File: config.mk
export PLATFORM = asap7
export DESIGN_NAME = airi5c_dm_regaccess
export DESIGN_NICKNAME = d
export VERILOG_FILES = /design/src/rtl/airi5c_dm_regaccess_pkg.sv /design/src/rtl/airi5c_dm_cmd_check.sv /design/src/rtl/airi5c_dm_regaccess.sv
export SDC_FILE = /design/constraint.sdc
export NUM_CORES = 1
export LEC_CHECK = 0
export ABC_AREA = 1
export BUFFER_PORTS_ARGS = -buffer_cell BUFx2_ASAP7_75t_R
export CAP_MARGIN = 20
export CORE_ASPECT_RATIO = 2
export CORE_MARGIN = 1
export CORE_UTILIZATION = 50
export CORNER = BC
export CTS_CLUSTER_DIAMETER = 10
export DETAILED_ROUTE_END_ITERATION = 16
export GPL_TIMING_DRIVEN = 0
export HOLD_SLACK_MARGIN = 15.0
export PLACE_DENSITY = 0.78
export SYNTH_ARGS = -nofsm -noshare
export SYNTH_HDL_FRONTEND = slang
export SYNTH_HIERARCHICAL = 1
export SYNTH_MINIMUM_KEEP_SIZE = 0
export SYNTH_SLANG_ARGS = --single-unit
File: constraint.sdc
# times in ps, capacitances in fF
create_clock -name clk_i -period 313 [get_ports clk_i]
set_input_delay 46.95 -clock clk_i [delete_from_list [all_inputs] [get_ports clk_i]]
set_output_delay 46.95 -clock clk_i [all_outputs]
set_load 10 [all_outputs]
File: src/rtl/airi5c_dm_regaccess_pkg.sv
// Shared definitions for the debug-module abstract "Access Register" command engine:
// cmderr codes, command-word field positions, regno bases and FSM states.
package airi5c_dm_regaccess_pkg;

   localparam logic [2:0] CMDERR_NONE       = 3'd0;
   localparam logic [2:0] CMDERR_BUSY       = 3'd1;
   localparam logic [2:0] CMDERR_NOTSUP     = 3'd2;
   localparam logic [2:0] CMDERR_EXC        = 3'd3;
   localparam logic [2:0] CMDERR_HALTRESUME = 3'd4;

   localparam int CMD_CMDTYPE_MSB = 31;
   localparam int CMD_CMDTYPE_LSB = 24;
   localparam int CMD_AARSIZE_MSB = 22;
   localparam int CMD_AARSIZE_LSB = 20;
   localparam int CMD_POSTINC     = 19;
   localparam int CMD_POSTEXEC    = 18;
   localparam int CMD_TRANSFER    = 17;
   localparam int CMD_WRITE       = 16;
   localparam int CMD_REGNO_MSB   = 15;
   localparam int CMD_REGNO_LSB   = 0;

   localparam logic [2:0]  AARSIZE_32 = 3'd2;
   localparam logic [15:0] GPR_BASE   = 16'h1000;
   localparam logic [15:0] FPR_BASE   = 16'h1020;

   typedef enum logic [1:0] {
      ST_IDLE   = 2'd0,
      ST_DECODE = 2'd1,
      ST_XFER   = 2'd2,
      ST_POST   = 2'd3
   } ra_state_e;

endpackage

File: src/rtl/airi5c_dm_cmd_check.sv
// Combinational legality check of a latched abstract command: error code in
// priority order (not supported, hart not halted, bad regno) plus FPR bank select.
module airi5c_dm_cmd_check
   import airi5c_dm_regaccess_pkg::*;
#(
   parameter int NUM_GPR = 32,
   parameter int HAS_FPU = 0
) (
   input  logic [31:0] cmd,
   input  logic        halted,
   output logic [2:0]  err,
   output logic        sel_fpu
);

   logic [15:0] regno;
   logic        transfer;
   logic        is_gpr;
   logic        is_fpr;
   logic        notsup;
   logic        unused_fields;

   assign regno    = cmd[CMD_REGNO_MSB:CMD_REGNO_LSB];
   assign transfer = cmd[CMD_TRANSFER];

   assign is_gpr = (regno >= GPR_BASE) && (regno < GPR_BASE + 16'(NUM_GPR));
   assign is_fpr = (HAS_FPU != 0) && (regno >= FPR_BASE) && (regno < FPR_BASE + 16'd32);

   assign notsup = (cmd[CMD_CMDTYPE_MSB:CMD_CMDTYPE_LSB] != 8'd0)
                || (transfer && (cmd[CMD_AARSIZE_MSB:CMD_AARSIZE_LSB] != AARSIZE_32))
                || cmd[CMD_POSTEXEC];

   always_comb begin
      err = CMDERR_NONE;
      if (notsup)
         err = CMDERR_NOTSUP;
      else if (!halted)
         err = CMDERR_HALTRESUME;
      else if (transfer && !(is_gpr || is_fpr))
         err = CMDERR_EXC;
   end

   assign sel_fpu = is_fpr;

   // Reserved bit, postincrement and direction are irrelevant to legality.
   assign unused_fields = ^{cmd[23], cmd[CMD_POSTINC], cmd[CMD_WRITE]};

endmodule

File: src/rtl/airi5c_dm_regaccess.sv
// Abstract-command "Access Register" engine: moves data0 to/from a GPR/FPR over the
// register-file debug port and maintains busy / sticky cmderr.
//
// state  | meaning
// IDLE   | waiting for a command; accepted only while cmderr is clear
// DECODE | legality check of the latched command, address setup
// XFER   | single register-file access (write strobe or read capture)
// POST   | regno+1 written back to the command register
module airi5c_dm_regaccess
   import airi5c_dm_regaccess_pkg::*;
#(
   parameter int NUM_GPR = 32,
   parameter int HAS_FPU = 0,
   parameter int XLEN    = 32
) (
   input  logic            clk_i,
   input  logic            rst_i,
   input  logic            cmd_valid_i,
   input  logic [31:0]     cmd_i,
   input  logic [XLEN-1:0] data0_i,
   input  logic            halted_i,
   input  logic [2:0]      cmderr_clr_i,
   output logic            busy_o,
   output logic [2:0]      cmderr_o,
   output logic [XLEN-1:0] data0_o,
   output logic            data0_we_o,
   output logic [31:0]     cmd_upd_o,
   output logic            cmd_upd_we_o,
   output logic [4:0]      dm_wara_o,
   output logic [XLEN-1:0] dm_wd_o,
   output logic            dm_wen_o,
   output logic            dm_sel_fpu_reg_o,
   input  logic [XLEN-1:0] dm_rd_i
);

   ra_state_e       state_q, state_d;
   logic [31:0]     cmd_q;
   logic [XLEN-1:0] data0_q;
   logic [XLEN-1:0] rd_q;
   logic [2:0]      cmderr_q, cmderr_d;
   logic [4:0]      wara_q;
   logic            sel_fpu_q;
   logic            accept;
   logic            load_addr;
   logic [2:0]      chk_err;
   logic            chk_sel_fpu;

   airi5c_dm_cmd_check #(
      .NUM_GPR (NUM_GPR),
      .HAS_FPU (HAS_FPU)
   ) u_cmd_check (
      .cmd     (cmd_q),
      .halted  (halted_i),
      .err     (chk_err),
      .sel_fpu (chk_sel_fpu)
   );

   always_ff @(posedge clk_i) begin
      if (rst_i) begin
         state_q   <= ST_IDLE;
         cmd_q     <= '0;
         data0_q   <= '0;
         rd_q      <= '0;
         cmderr_q  <= CMDERR_NONE;
         wara_q    <= '0;
         sel_fpu_q <= 1'b0;
      end else begin
         state_q  <= state_d;
         cmderr_q <= cmderr_d;
         if (accept) begin
            cmd_q   <= cmd_i;
            data0_q <= data0_i;
         end
         if (load_addr) begin
            wara_q    <= cmd_q[4:0];
            sel_fpu_q <= chk_sel_fpu;
         end
         if (data0_we_o)
            rd_q <= dm_rd_i;
      end
   end

   always_comb begin
      state_d   = state_q;
      accept    = 1'b0;
      load_addr = 1'b0;
      cmderr_d  = cmderr_q & ~cmderr_clr_i;

      // An error raised this cycle wins over a simultaneous W1C clear.
      if (cmd_valid_i && (state_q != ST_IDLE) && (cmderr_q == CMDERR_NONE))
         cmderr_d = CMDERR_BUSY;

      case (state_q)
         ST_IDLE: begin
            if (cmd_valid_i && (cmderr_q == CMDERR_NONE)) begin
               accept  = 1'b1;
               state_d = ST_DECODE;
            end
         end
         ST_DECODE: begin
            if (chk_err != CMDERR_NONE) begin
               if (cmderr_q == CMDERR_NONE)
                  cmderr_d = chk_err;
               state_d = ST_IDLE;
            end else if (!cmd_q[CMD_TRANSFER]) begin
               state_d = cmd_q[CMD_POSTINC] ? ST_POST : ST_IDLE;
            end else begin
               load_addr = 1'b1;
               state_d   = ST_XFER;
            end
         end
         ST_XFER:  state_d = cmd_q[CMD_POSTINC] ? ST_POST : ST_IDLE;
         ST_POST:  state_d = ST_IDLE;
         default:  state_d = ST_IDLE;
      endcase
   end

   assign busy_o           = (state_q != ST_IDLE);
   assign cmderr_o         = cmderr_q;
   assign dm_wara_o        = wara_q;
   assign dm_sel_fpu_reg_o = sel_fpu_q;
   assign dm_wd_o          = data0_q;
   assign dm_wen_o         = (state_q == ST_XFER) &&  cmd_q[CMD_WRITE];
   assign data0_we_o       = (state_q == ST_XFER) && !cmd_q[CMD_WRITE];
   // Read data is forwarded during XFER so data0 loads on the same edge; held afterwards.
   assign data0_o          = data0_we_o ? dm_rd_i : rd_q;
   assign cmd_upd_we_o     = (state_q == ST_POST);
   assign cmd_upd_o        = cmd_upd_we_o ? {cmd_q[31:16], cmd_q[15:0] + 16'd1} : 32'd0;

endmodule

* After elaboration in Yosys (flattened, before gate mapping)
Index checks and enable logic that the tools add are counted.
** Word-level totals
- Flip-flop bits (word level) :: 106
- Bits of input ports :: 103
- Output and inout bits :: 109
- Logic and storage cells :: 52
** Cells by class
- $add $sub $neg :: 1
- $lt $le $gt $ge :: 2
- Eq/ne operators :: 5
- Mux-type cells :: 19
- Bitwise logic cells :: 2
- Reductions and logical operators :: 17
** Operators with widths (number)
- two-way mux 32 bit :: 2
- two-way mux 3 bit :: 6
- adder 16 x 1 -> 16 bit, second input constant :: 1
- >= comparator 16 x 13 -> 1 bit, second input constant :: 1
- < comparator 16 x 13 -> 1 bit, second input constant :: 1
- two-way mux 2 bit :: 5
- logical AND 1 bit :: 8
- case mux 2 bit (4 select lines) :: 1
- nonzero test 8 bit :: 1
- two-way mux 1 bit :: 5
- equality test 2 bit, second input constant :: 2
- AND 3 bit :: 1
- logical NOT 3 bit :: 1
- != test 3 x 2 -> 1 bit, second input constant :: 1
- inverter 3 bit :: 1
- nonzero test 3 bit :: 1
- equality test 2 x 1 -> 1 bit, second input constant :: 1
- logical NOT 1 bit :: 2
- logical NOT 2 bit :: 1
- logical OR 1 bit :: 2
- != test 2 bit, second input constant :: 1
- nonzero test 2 bit :: 1

* Longest topological paths before layout
Gate-level depths: netlist (run 1).
- Depth in word-level cells :: 10
- Gate-level depth with buffers :: 13

* Modules after synthesis
Netlist (run 1), hierarchy kept.
** By module, submodules not included
- airi5c_dm_regaccess :: times used 1, cells an instance 671, area each 88.515 um^2
- airi5c_dm_cmd_check :: times used 1, cells an instance 38, area each 3.616 um^2

* Worst setup path after synthesis (run 1)
OpenSTA, ideal clock, no wires.
- Kind :: register to register
- Start :: register cmd_q[11]
- End :: register wara_q[2] (netlist: dm_wara_o[2])
- Setup time :: 8.9 ps
- Arrival time :: 218.3 ps
- Data required time :: 304.1 ps
- Path slack :: 85.8 ps
- Cell stages (with the launch flop) :: 13
- Path buffers :: 1
- Cells stage by stage :: DFFHQNx1 -> INVx1 -> INVx2 -> NAND2x1 -> NOR2x1 -> NAND2x1 -> OAI21x1 -> NOR2x2 -> NOR3x1 -> NAND3x1 -> BUFx3 -> AND2x2 -> NOR2x1
** On the way
- Word-level cells in the longest chain between the ends :: 10
- Elaborated cells on any way between the ends :: 11
- Those cells by class :: 2 x order compare; 5 x mux; 4 x reduce/logical
** Ends and longest elaborated chain
- start, declared :: line airi5c_dm_regaccess.sv:37 : logic [31:0] cmd_q;
- start signal, assigned :: line airi5c_dm_regaccess.sv:71 : cmd_q <= cmd_i;
- >= comparator 16 x 13 -> 1 bit or < comparator 16 x 13 -> 1 bit (tied branches) :: line airi5c_dm_cmd_check.sv:25 : assign is_gpr = (regno >= GPR_BASE) && (regno < GPR_BASE + 16'(NUM_GPR));
- logical AND 1 bit (*) :: line airi5c_dm_cmd_check.sv:25
- logical NOT 1 bit (*) :: line airi5c_dm_cmd_check.sv:38 : else if (transfer && !(is_gpr || is_fpr))
- logical AND 1 bit (*) :: line airi5c_dm_cmd_check.sv:38
- two-way mux 2 bit (*) :: line airi5c_dm_cmd_check.sv:38
- two-way mux 3 bit (*) :: line airi5c_dm_cmd_check.sv:36 : else if (!halted)
- two-way mux 3 bit (*) :: line airi5c_dm_cmd_check.sv:34 : if (notsup)
- net chk_err[0] :: line airi5c_dm_regaccess.sv:45 : logic [2:0] chk_err;
- nonzero test 3 bit (*) :: line airi5c_dm_regaccess.sv:101 : if (chk_err != CMDERR_NONE) begin
- two-way mux 1 bit (*) :: line airi5c_dm_regaccess.sv:101
- two-way mux 1 bit (*) :: line airi5c_dm_regaccess.sv:93 : case (state_q)
- end signal, assigned :: line airi5c_dm_regaccess.sv:75 : wara_q <= cmd_q[4:0];
- end, declared :: line airi5c_dm_regaccess.sv:41 : logic [4:0] wara_q;
Mark *: on every way through the listed nets, which the timed path passes. The rest lies on a longest branch.
A chain may end at the register's enable or synchronous reset.

* Worst setup path in the final report (run 1)
- Start :: register cmd_q[0]
- End :: output cmd_upd_o[9]
** On the way
- Word-level cells in the longest chain between the ends :: 2
** Ends and longest elaborated chain
- adder 16 x 1 -> 16 bit :: line airi5c_dm_regaccess.sv:128 : assign cmd_upd_o = cmd_upd_we_o ? {cmd_q[31:16], cmd_q[15:0] + 16'd1} : 32'd0;
- two-way mux 32 bit :: line airi5c_dm_regaccess.sv:128
- end, declared :: line airi5c_dm_regaccess.sv:27 : output logic [31:0] cmd_upd_o,
Every way passes these cells.

==> results.toml, run 1 <==
[logic_synthesis]
yosysSeqAreaShare_pct = 33.9
yosysWarnings = 33
syn-num-nets = 812
synth_cells = 709
synth.area.top_cells = "DFFHQNx1, OAI21x1, NAND3x1"
ys_types = 26
syn_avg_cell_area_um2 = 0.130
synth-seq-cells = 107
synth_top_area_share_pct = 33.9
syn_area_um2 = 92.1
synth_top_area_cell = "DFFHQNx1"

[final_layout]
final_nets = 1099
multi_input_area_um2 = 52.1
final_core_util_pct = 65.4
syn2layout_area_growth_pct = 28.3
final_common_cell = "BUFx2"
nFillCells = 996
antenna_cells = 0
final_cell_mix = "BUFx2, OAI21x1, DFFHQNx1"
seq_area_um2 = 31.2
drive_gt1_share_pct = 42.7

[floorplanning]
dieHeight_um = 21.2
die-area_um2 = 246
initial_utilization_pct = 51.0
dieWidth_um = 11.6
ios = 212
core_um2 = 181
num_rows = 70

[outcome]
status = "finished clean"

[critical_path]
worstPathMaxFanout = 8
required_ps = 266
crit_arrival_ps = 245
critPathCaptureType = "output port"
crit_type = "register to output port"
cp-start-kind = "register"

[job]
cap_violations = 0

[route]
avgRoutedWirePerCell_um = 1.77
drt_iter0_drc = 77
first_pass_iters = 4
antenna_left = 0
wl_m2_um = 609
route.m3.wl_um = 1110
via_count = 6842
drc = 0
wl_m4_um = 168
finalWirelength_um = 2020
avgViaCountPerCell = 6.00

[clock_network]
clkSinkCount = 107
cts_setup_buffers = 0
cts_buffers = 9
clk_latency_ps = 52
clockBufferDepth = 2
cts_tree = "built"
htreeDepth = 3
cts-root-buf = "BUFx4"
path_clk_slew_ps = 24

[timing]
drv_slew = 0
relSlewSlack_pct = 82.3
rsz0062_at_grt = "no"
tns_ps = 0
finalSetupViolations = 0
hold_viol_final = 0
skew_ps = 4.33
worstMarginPinSlew_ps = 56.7
period_needed_ps = 292
period_share_pct = 93.2
max_freq_mhz = 3430

[grt]
track_usage_pct = 10.1
grt_pass1_wl_um = 3230
grt_max_degree = 19
grt_pass1_vias = 6899
globalRouteOverflowTotal = 0

[placement]
portBuffers = 210
post-dp-hpwl_um = 1650
place_congestion = 0.565

[power]
p_per_area_nw_per_um2 = 14200
irDropWorstVdd_mv = 4.26
leakagePower_nw = 74.1

[min_path]
hold_class = "input port to register"
cells by family (layout without fill, tap and decap cells):
| logic type | after synthesis | after routing | synth area share (%) |
|---|---|---|---|
| compound gates | 195 | 195 | 24.5 |
| flops | 107 | 107 | 33.9 |
| other cells | 1 | 1 | 0.0475 |
| buf+inv | 144 | 435 | 9.56 |
| simple gates | 262 | 262 | 32.1 |
report_power, final:
| group | internal (mW) | switching [mW] |
|---|---|---|
| combinational | 0.229 | 0.524 |
| clock | 0.0929 | 0.192 |
| sequential | 0.604 | 0.0319 |
| total | 0.926 | 0.748 |
sequential cells by signal, indices dropped and copies added (netlist names):
register and cells:
cmd_q 32, state_q 2, cmderr_o 3, dm_wd_o 32, rd_q 32, dm_sel_fpu_reg_o 1, dm_wara_o 5
metal layers:
| layer | vias up | global-route usage, % | part of all wire (%) |
|---|---|---|---|
| M1 | 2834 | - | - |
| M2 | 3553 | 16.9 | 30 |
| M3 | 327 | 23.3 | 55 |
| M4 | 128 | 3.93 | 8.3 |
| M5 | 0 | 4.79 | 6.7 |
| M6 | 0 | 0 | 0 |
| M7 | - | 0 | 0 |
synthesized netlist by cell type:
cell type,number
AND2x2,44
AND2x4,16
AND3x1,10
AND4x1,1
AO21x1,6
AOI21x1,75
BUFx12f,2
BUFx2,28
BUFx3,17
BUFx4f,1
BUFx6f,3
DFFHQNx1,107
INVx1,85
INVx2,7
INVx3,1
NAND2x1,61
NAND2x2,6
NAND3x1,67
NOR2x1,48
NOR2x2,5
NOR3x1,2
OA21x2,3
OAI21x1,111
OR2x2,1
OR3x2,1
TIELOx1,1
final cells by class:
| cell class | count | area share [%] |
|---|---|---|
| Multi-Input combinational cell | 457 | 44.1 |
| Timing Repair Buffer | 276 | 17.0 |
| Tap cell | 140 | 3.45 |
| Buffer | 51 | 3.90 |
| Clock inverter | 5 | 0.666 |
| Inverter | 93 | 3.55 |
| Clock buffer | 10 | 0.876 |
| Tie cell | 1 | 0.0370 |
| Sequential cell | 107 | 26.4 |
through the flow:
step | hold slack (ps) | power (mW) | cells | area [um2] | worst slack, ps
2_1_floorplan | 41.9 | 1.27 | 709 | 92.1 | 85.8
3_3_place_gp | 43.2 | 1.39 | 1059 | 112 | 66.5
3_5_place_dp | 43.6 | 1.40 | 1059 | 112 | 64.7
4_1_cts | 19.0 | 1.68 | 1140 | 118 | 8.68
5_1_grt | 18.4 | 1.72 | 1140 | 118 | 8.93
6_report | 21.0 | 1.67 | 1140 | 118 | 21.3
path summary, 6_finish.rpt:
path	from	endpoint	slack, ps	depth (start not counted)
max	cmd_q[0]	cmd_upd_o[9]	21	6
min	dm_rd_i[23]	rd_q[23]	21	4
max reg2reg	cmd_q[11]	dm_wara_o[1]	67	12
min reg2reg	dm_wd_o[27]	dm_wd_o[27]	44	3
repair_timing:
action                                  in CTS  in global routing
endpoints found under the setup margin       0                  3
endpoints found under the hold margin       66                  0
resized for setup                            0                  1
hold buffers                                66                  0
worst max-delay path, cell delays in order, from the launching register on:
cell,delay [ps]
DFFHQNx1,51
NOR2x1,25
NAND2x1,33
NOR2x2,24
AO21x1,23
NOR2x1,7
BUFx2,26
Note: power is estimated with default switching activity, not from simulation.
==> run 2, diff against run 1 <==
CORE_UTILIZATION = 54   (was 50)
PLACE_DENSITY = 0.83   (was 0.78)
==> run 2 against run 1 <==
- sequential cell count stayed put
- core utilization is 5.0 points higher
- cell area is 0.41% higher
- non-clock buffer count stayed put
- clock-buffer cell count is 3 higher
- via count is 0.35% lower
==> results.toml, run 2 (synthesis results as in run 1) <==
[critical_path]
crit_type = "register to output port"
critPathCaptureType = "output port"
worstPathMaxFanout = 8
crit_arrival_ps = 250
cp-start-kind = "register"
r2r_slack_ps = 66
required_ps = 266

[grt]
globalRouteOverflowTotal = 0
grt_max_degree = 19
track_usage_pct = 10.6
grt_pass1_wl_um = 3160
grt_pass1_vias = 6879

[timing]
period_share_pct = 95.0
setup_ws_ps = 15.6
max_freq_mhz = 3360
skew_ps = 4.53
relSlewSlack_pct = 82.4
drv_slew = 0
rsz0062_at_grt = "no"
tns_ps = 0
worstMarginPinSlew_ps = 56.2
finalSetupViolations = 0
period_needed_ps = 297
hold_viol_final = 0

[final_layout]
nFillCells = 864
final_common_cell = "BUFx2"
antenna_cells = 0
final_nets = 1099
drive_gt1_share_pct = 42.7
final_cell_mix = "BUFx2, OAI21x1, DFFHQNx1"
final_core_util_pct = 70.4
syn2layout_area_growth_pct = 28.8
stdcell_area_um2 = 119

[clock_network]
htreeDepth = 3
clk_latency_ps = 51
clkSinkCount = 107
cts_setup_buffers = 0
path_clk_slew_ps = 25
clockBufferDepth = 2
cts-root-buf = "BUFx4"
cts_resized = 0
cts_buffers = 9
cts_tree = "built"

[power]
irDropWorstVdd_mv = 5.14
leakagePower_nw = 74.8
p_per_area_nw_per_um2 = 14700

[placement]
post-dp-hpwl_um = 1560
pre_cts_slack_ps = 66.6
dpl-instance-area_um2 = 111
portBuffers = 210
place_congestion = 0.563

[route]
drt_iter0_drc = 82
drc = 0
avgRoutedWirePerCell_um = 1.71
wl_m4_um = 225
via_count = 6818
routed.top_layer = "M5"
finalWirelength_um = 1940
first_pass_iters = 4
avgViaCountPerCell = 6.00
antenna_left = 0
wl_m2_um = 680
route.m3.wl_um = 946

[floorplanning]
die-area_um2 = 230
num_rows = 68
ios = 212
dieWidth_um = 11.2
core_um2 = 169
initial_utilization_pct = 54.7
dieHeight_um = 20.5

[outcome]
status = "finished clean"

[job]
cap_violations = 0

[min_path]
hold_class = "input port to register"
==> run 2: repair_timing <==
item / CTS / global route
hold buffers: 66 / 0
endpoints found under the hold margin: 66 / 0
endpoints found under the setup margin: 0 / 0
==> run 2: worst paths after layout <==
check | startpoint | to | cells after the start
worst max register to register | cmd_q[11] | dm_wara_o[3] | 12
worst min register to register | dm_wd_o[23] | dm_wd_o[23] | 3
worst min-delay path | dm_rd_i[17] | rd_q[17] | 4
worst max-delay path | cmd_q[0] | cmd_upd_o[15] | 6
==> run 2: area by class of cell <==
cell class / count / area [um2] / share of cell area [%]
tie: 1 / 0.0437 / 0.0369
multi-input combinational: 457 / 52.1 / 43.9
buffer: 51 / 4.61 / 3.88
inverter: 93 / 4.20 / 3.54
sequential: 107 / 31.2 / 26.3
tap: 136 / 3.97 / 3.34
timing repair buffer: 276 / 20.1 / 17.0
clock buffer: 13 / 1.90 / 1.60
clock inverter: 3 / 0.583 / 0.491
==> run 2: critical path: stages, from the launching register on <==
cell,delay (ps)
DFFHQNx1,50
NOR2x1,24
NAND2x1,29
NOR2x1,34
NAND3x1,23
AOI21x1,10
BUFx2,27
==> run 2: power breakdown <==
group	switching [mW]	internal [mW]	leakage [nW]
logic	0.524	0.229	55.3
registers	0.0322	0.604	17.5
clock network	0.187	0.169	1.96
total	0.743	1.00	74.8
==> run 2: through the flow <==
step / hold WS (ps) / power (mW) / instances
finish: 21.3 / 1.75 / 1137
global route: 19.4 / 1.79 / 1137
CTS: 20.8 / 1.75 / 1137
detailed placement: 43.6 / 1.39 / 1055
global placement: 43.1 / 1.39 / 1055
floorplan: 41.9 / 1.27 / 709
==> run 2: per-layer routing <==
layer	GRT usage, %	vias up
M1	-	2835
M3	21.6	383
M5	3.63	0
M4	4.33	93
M2	22.2	3507
M6	0	0
M7	0	-
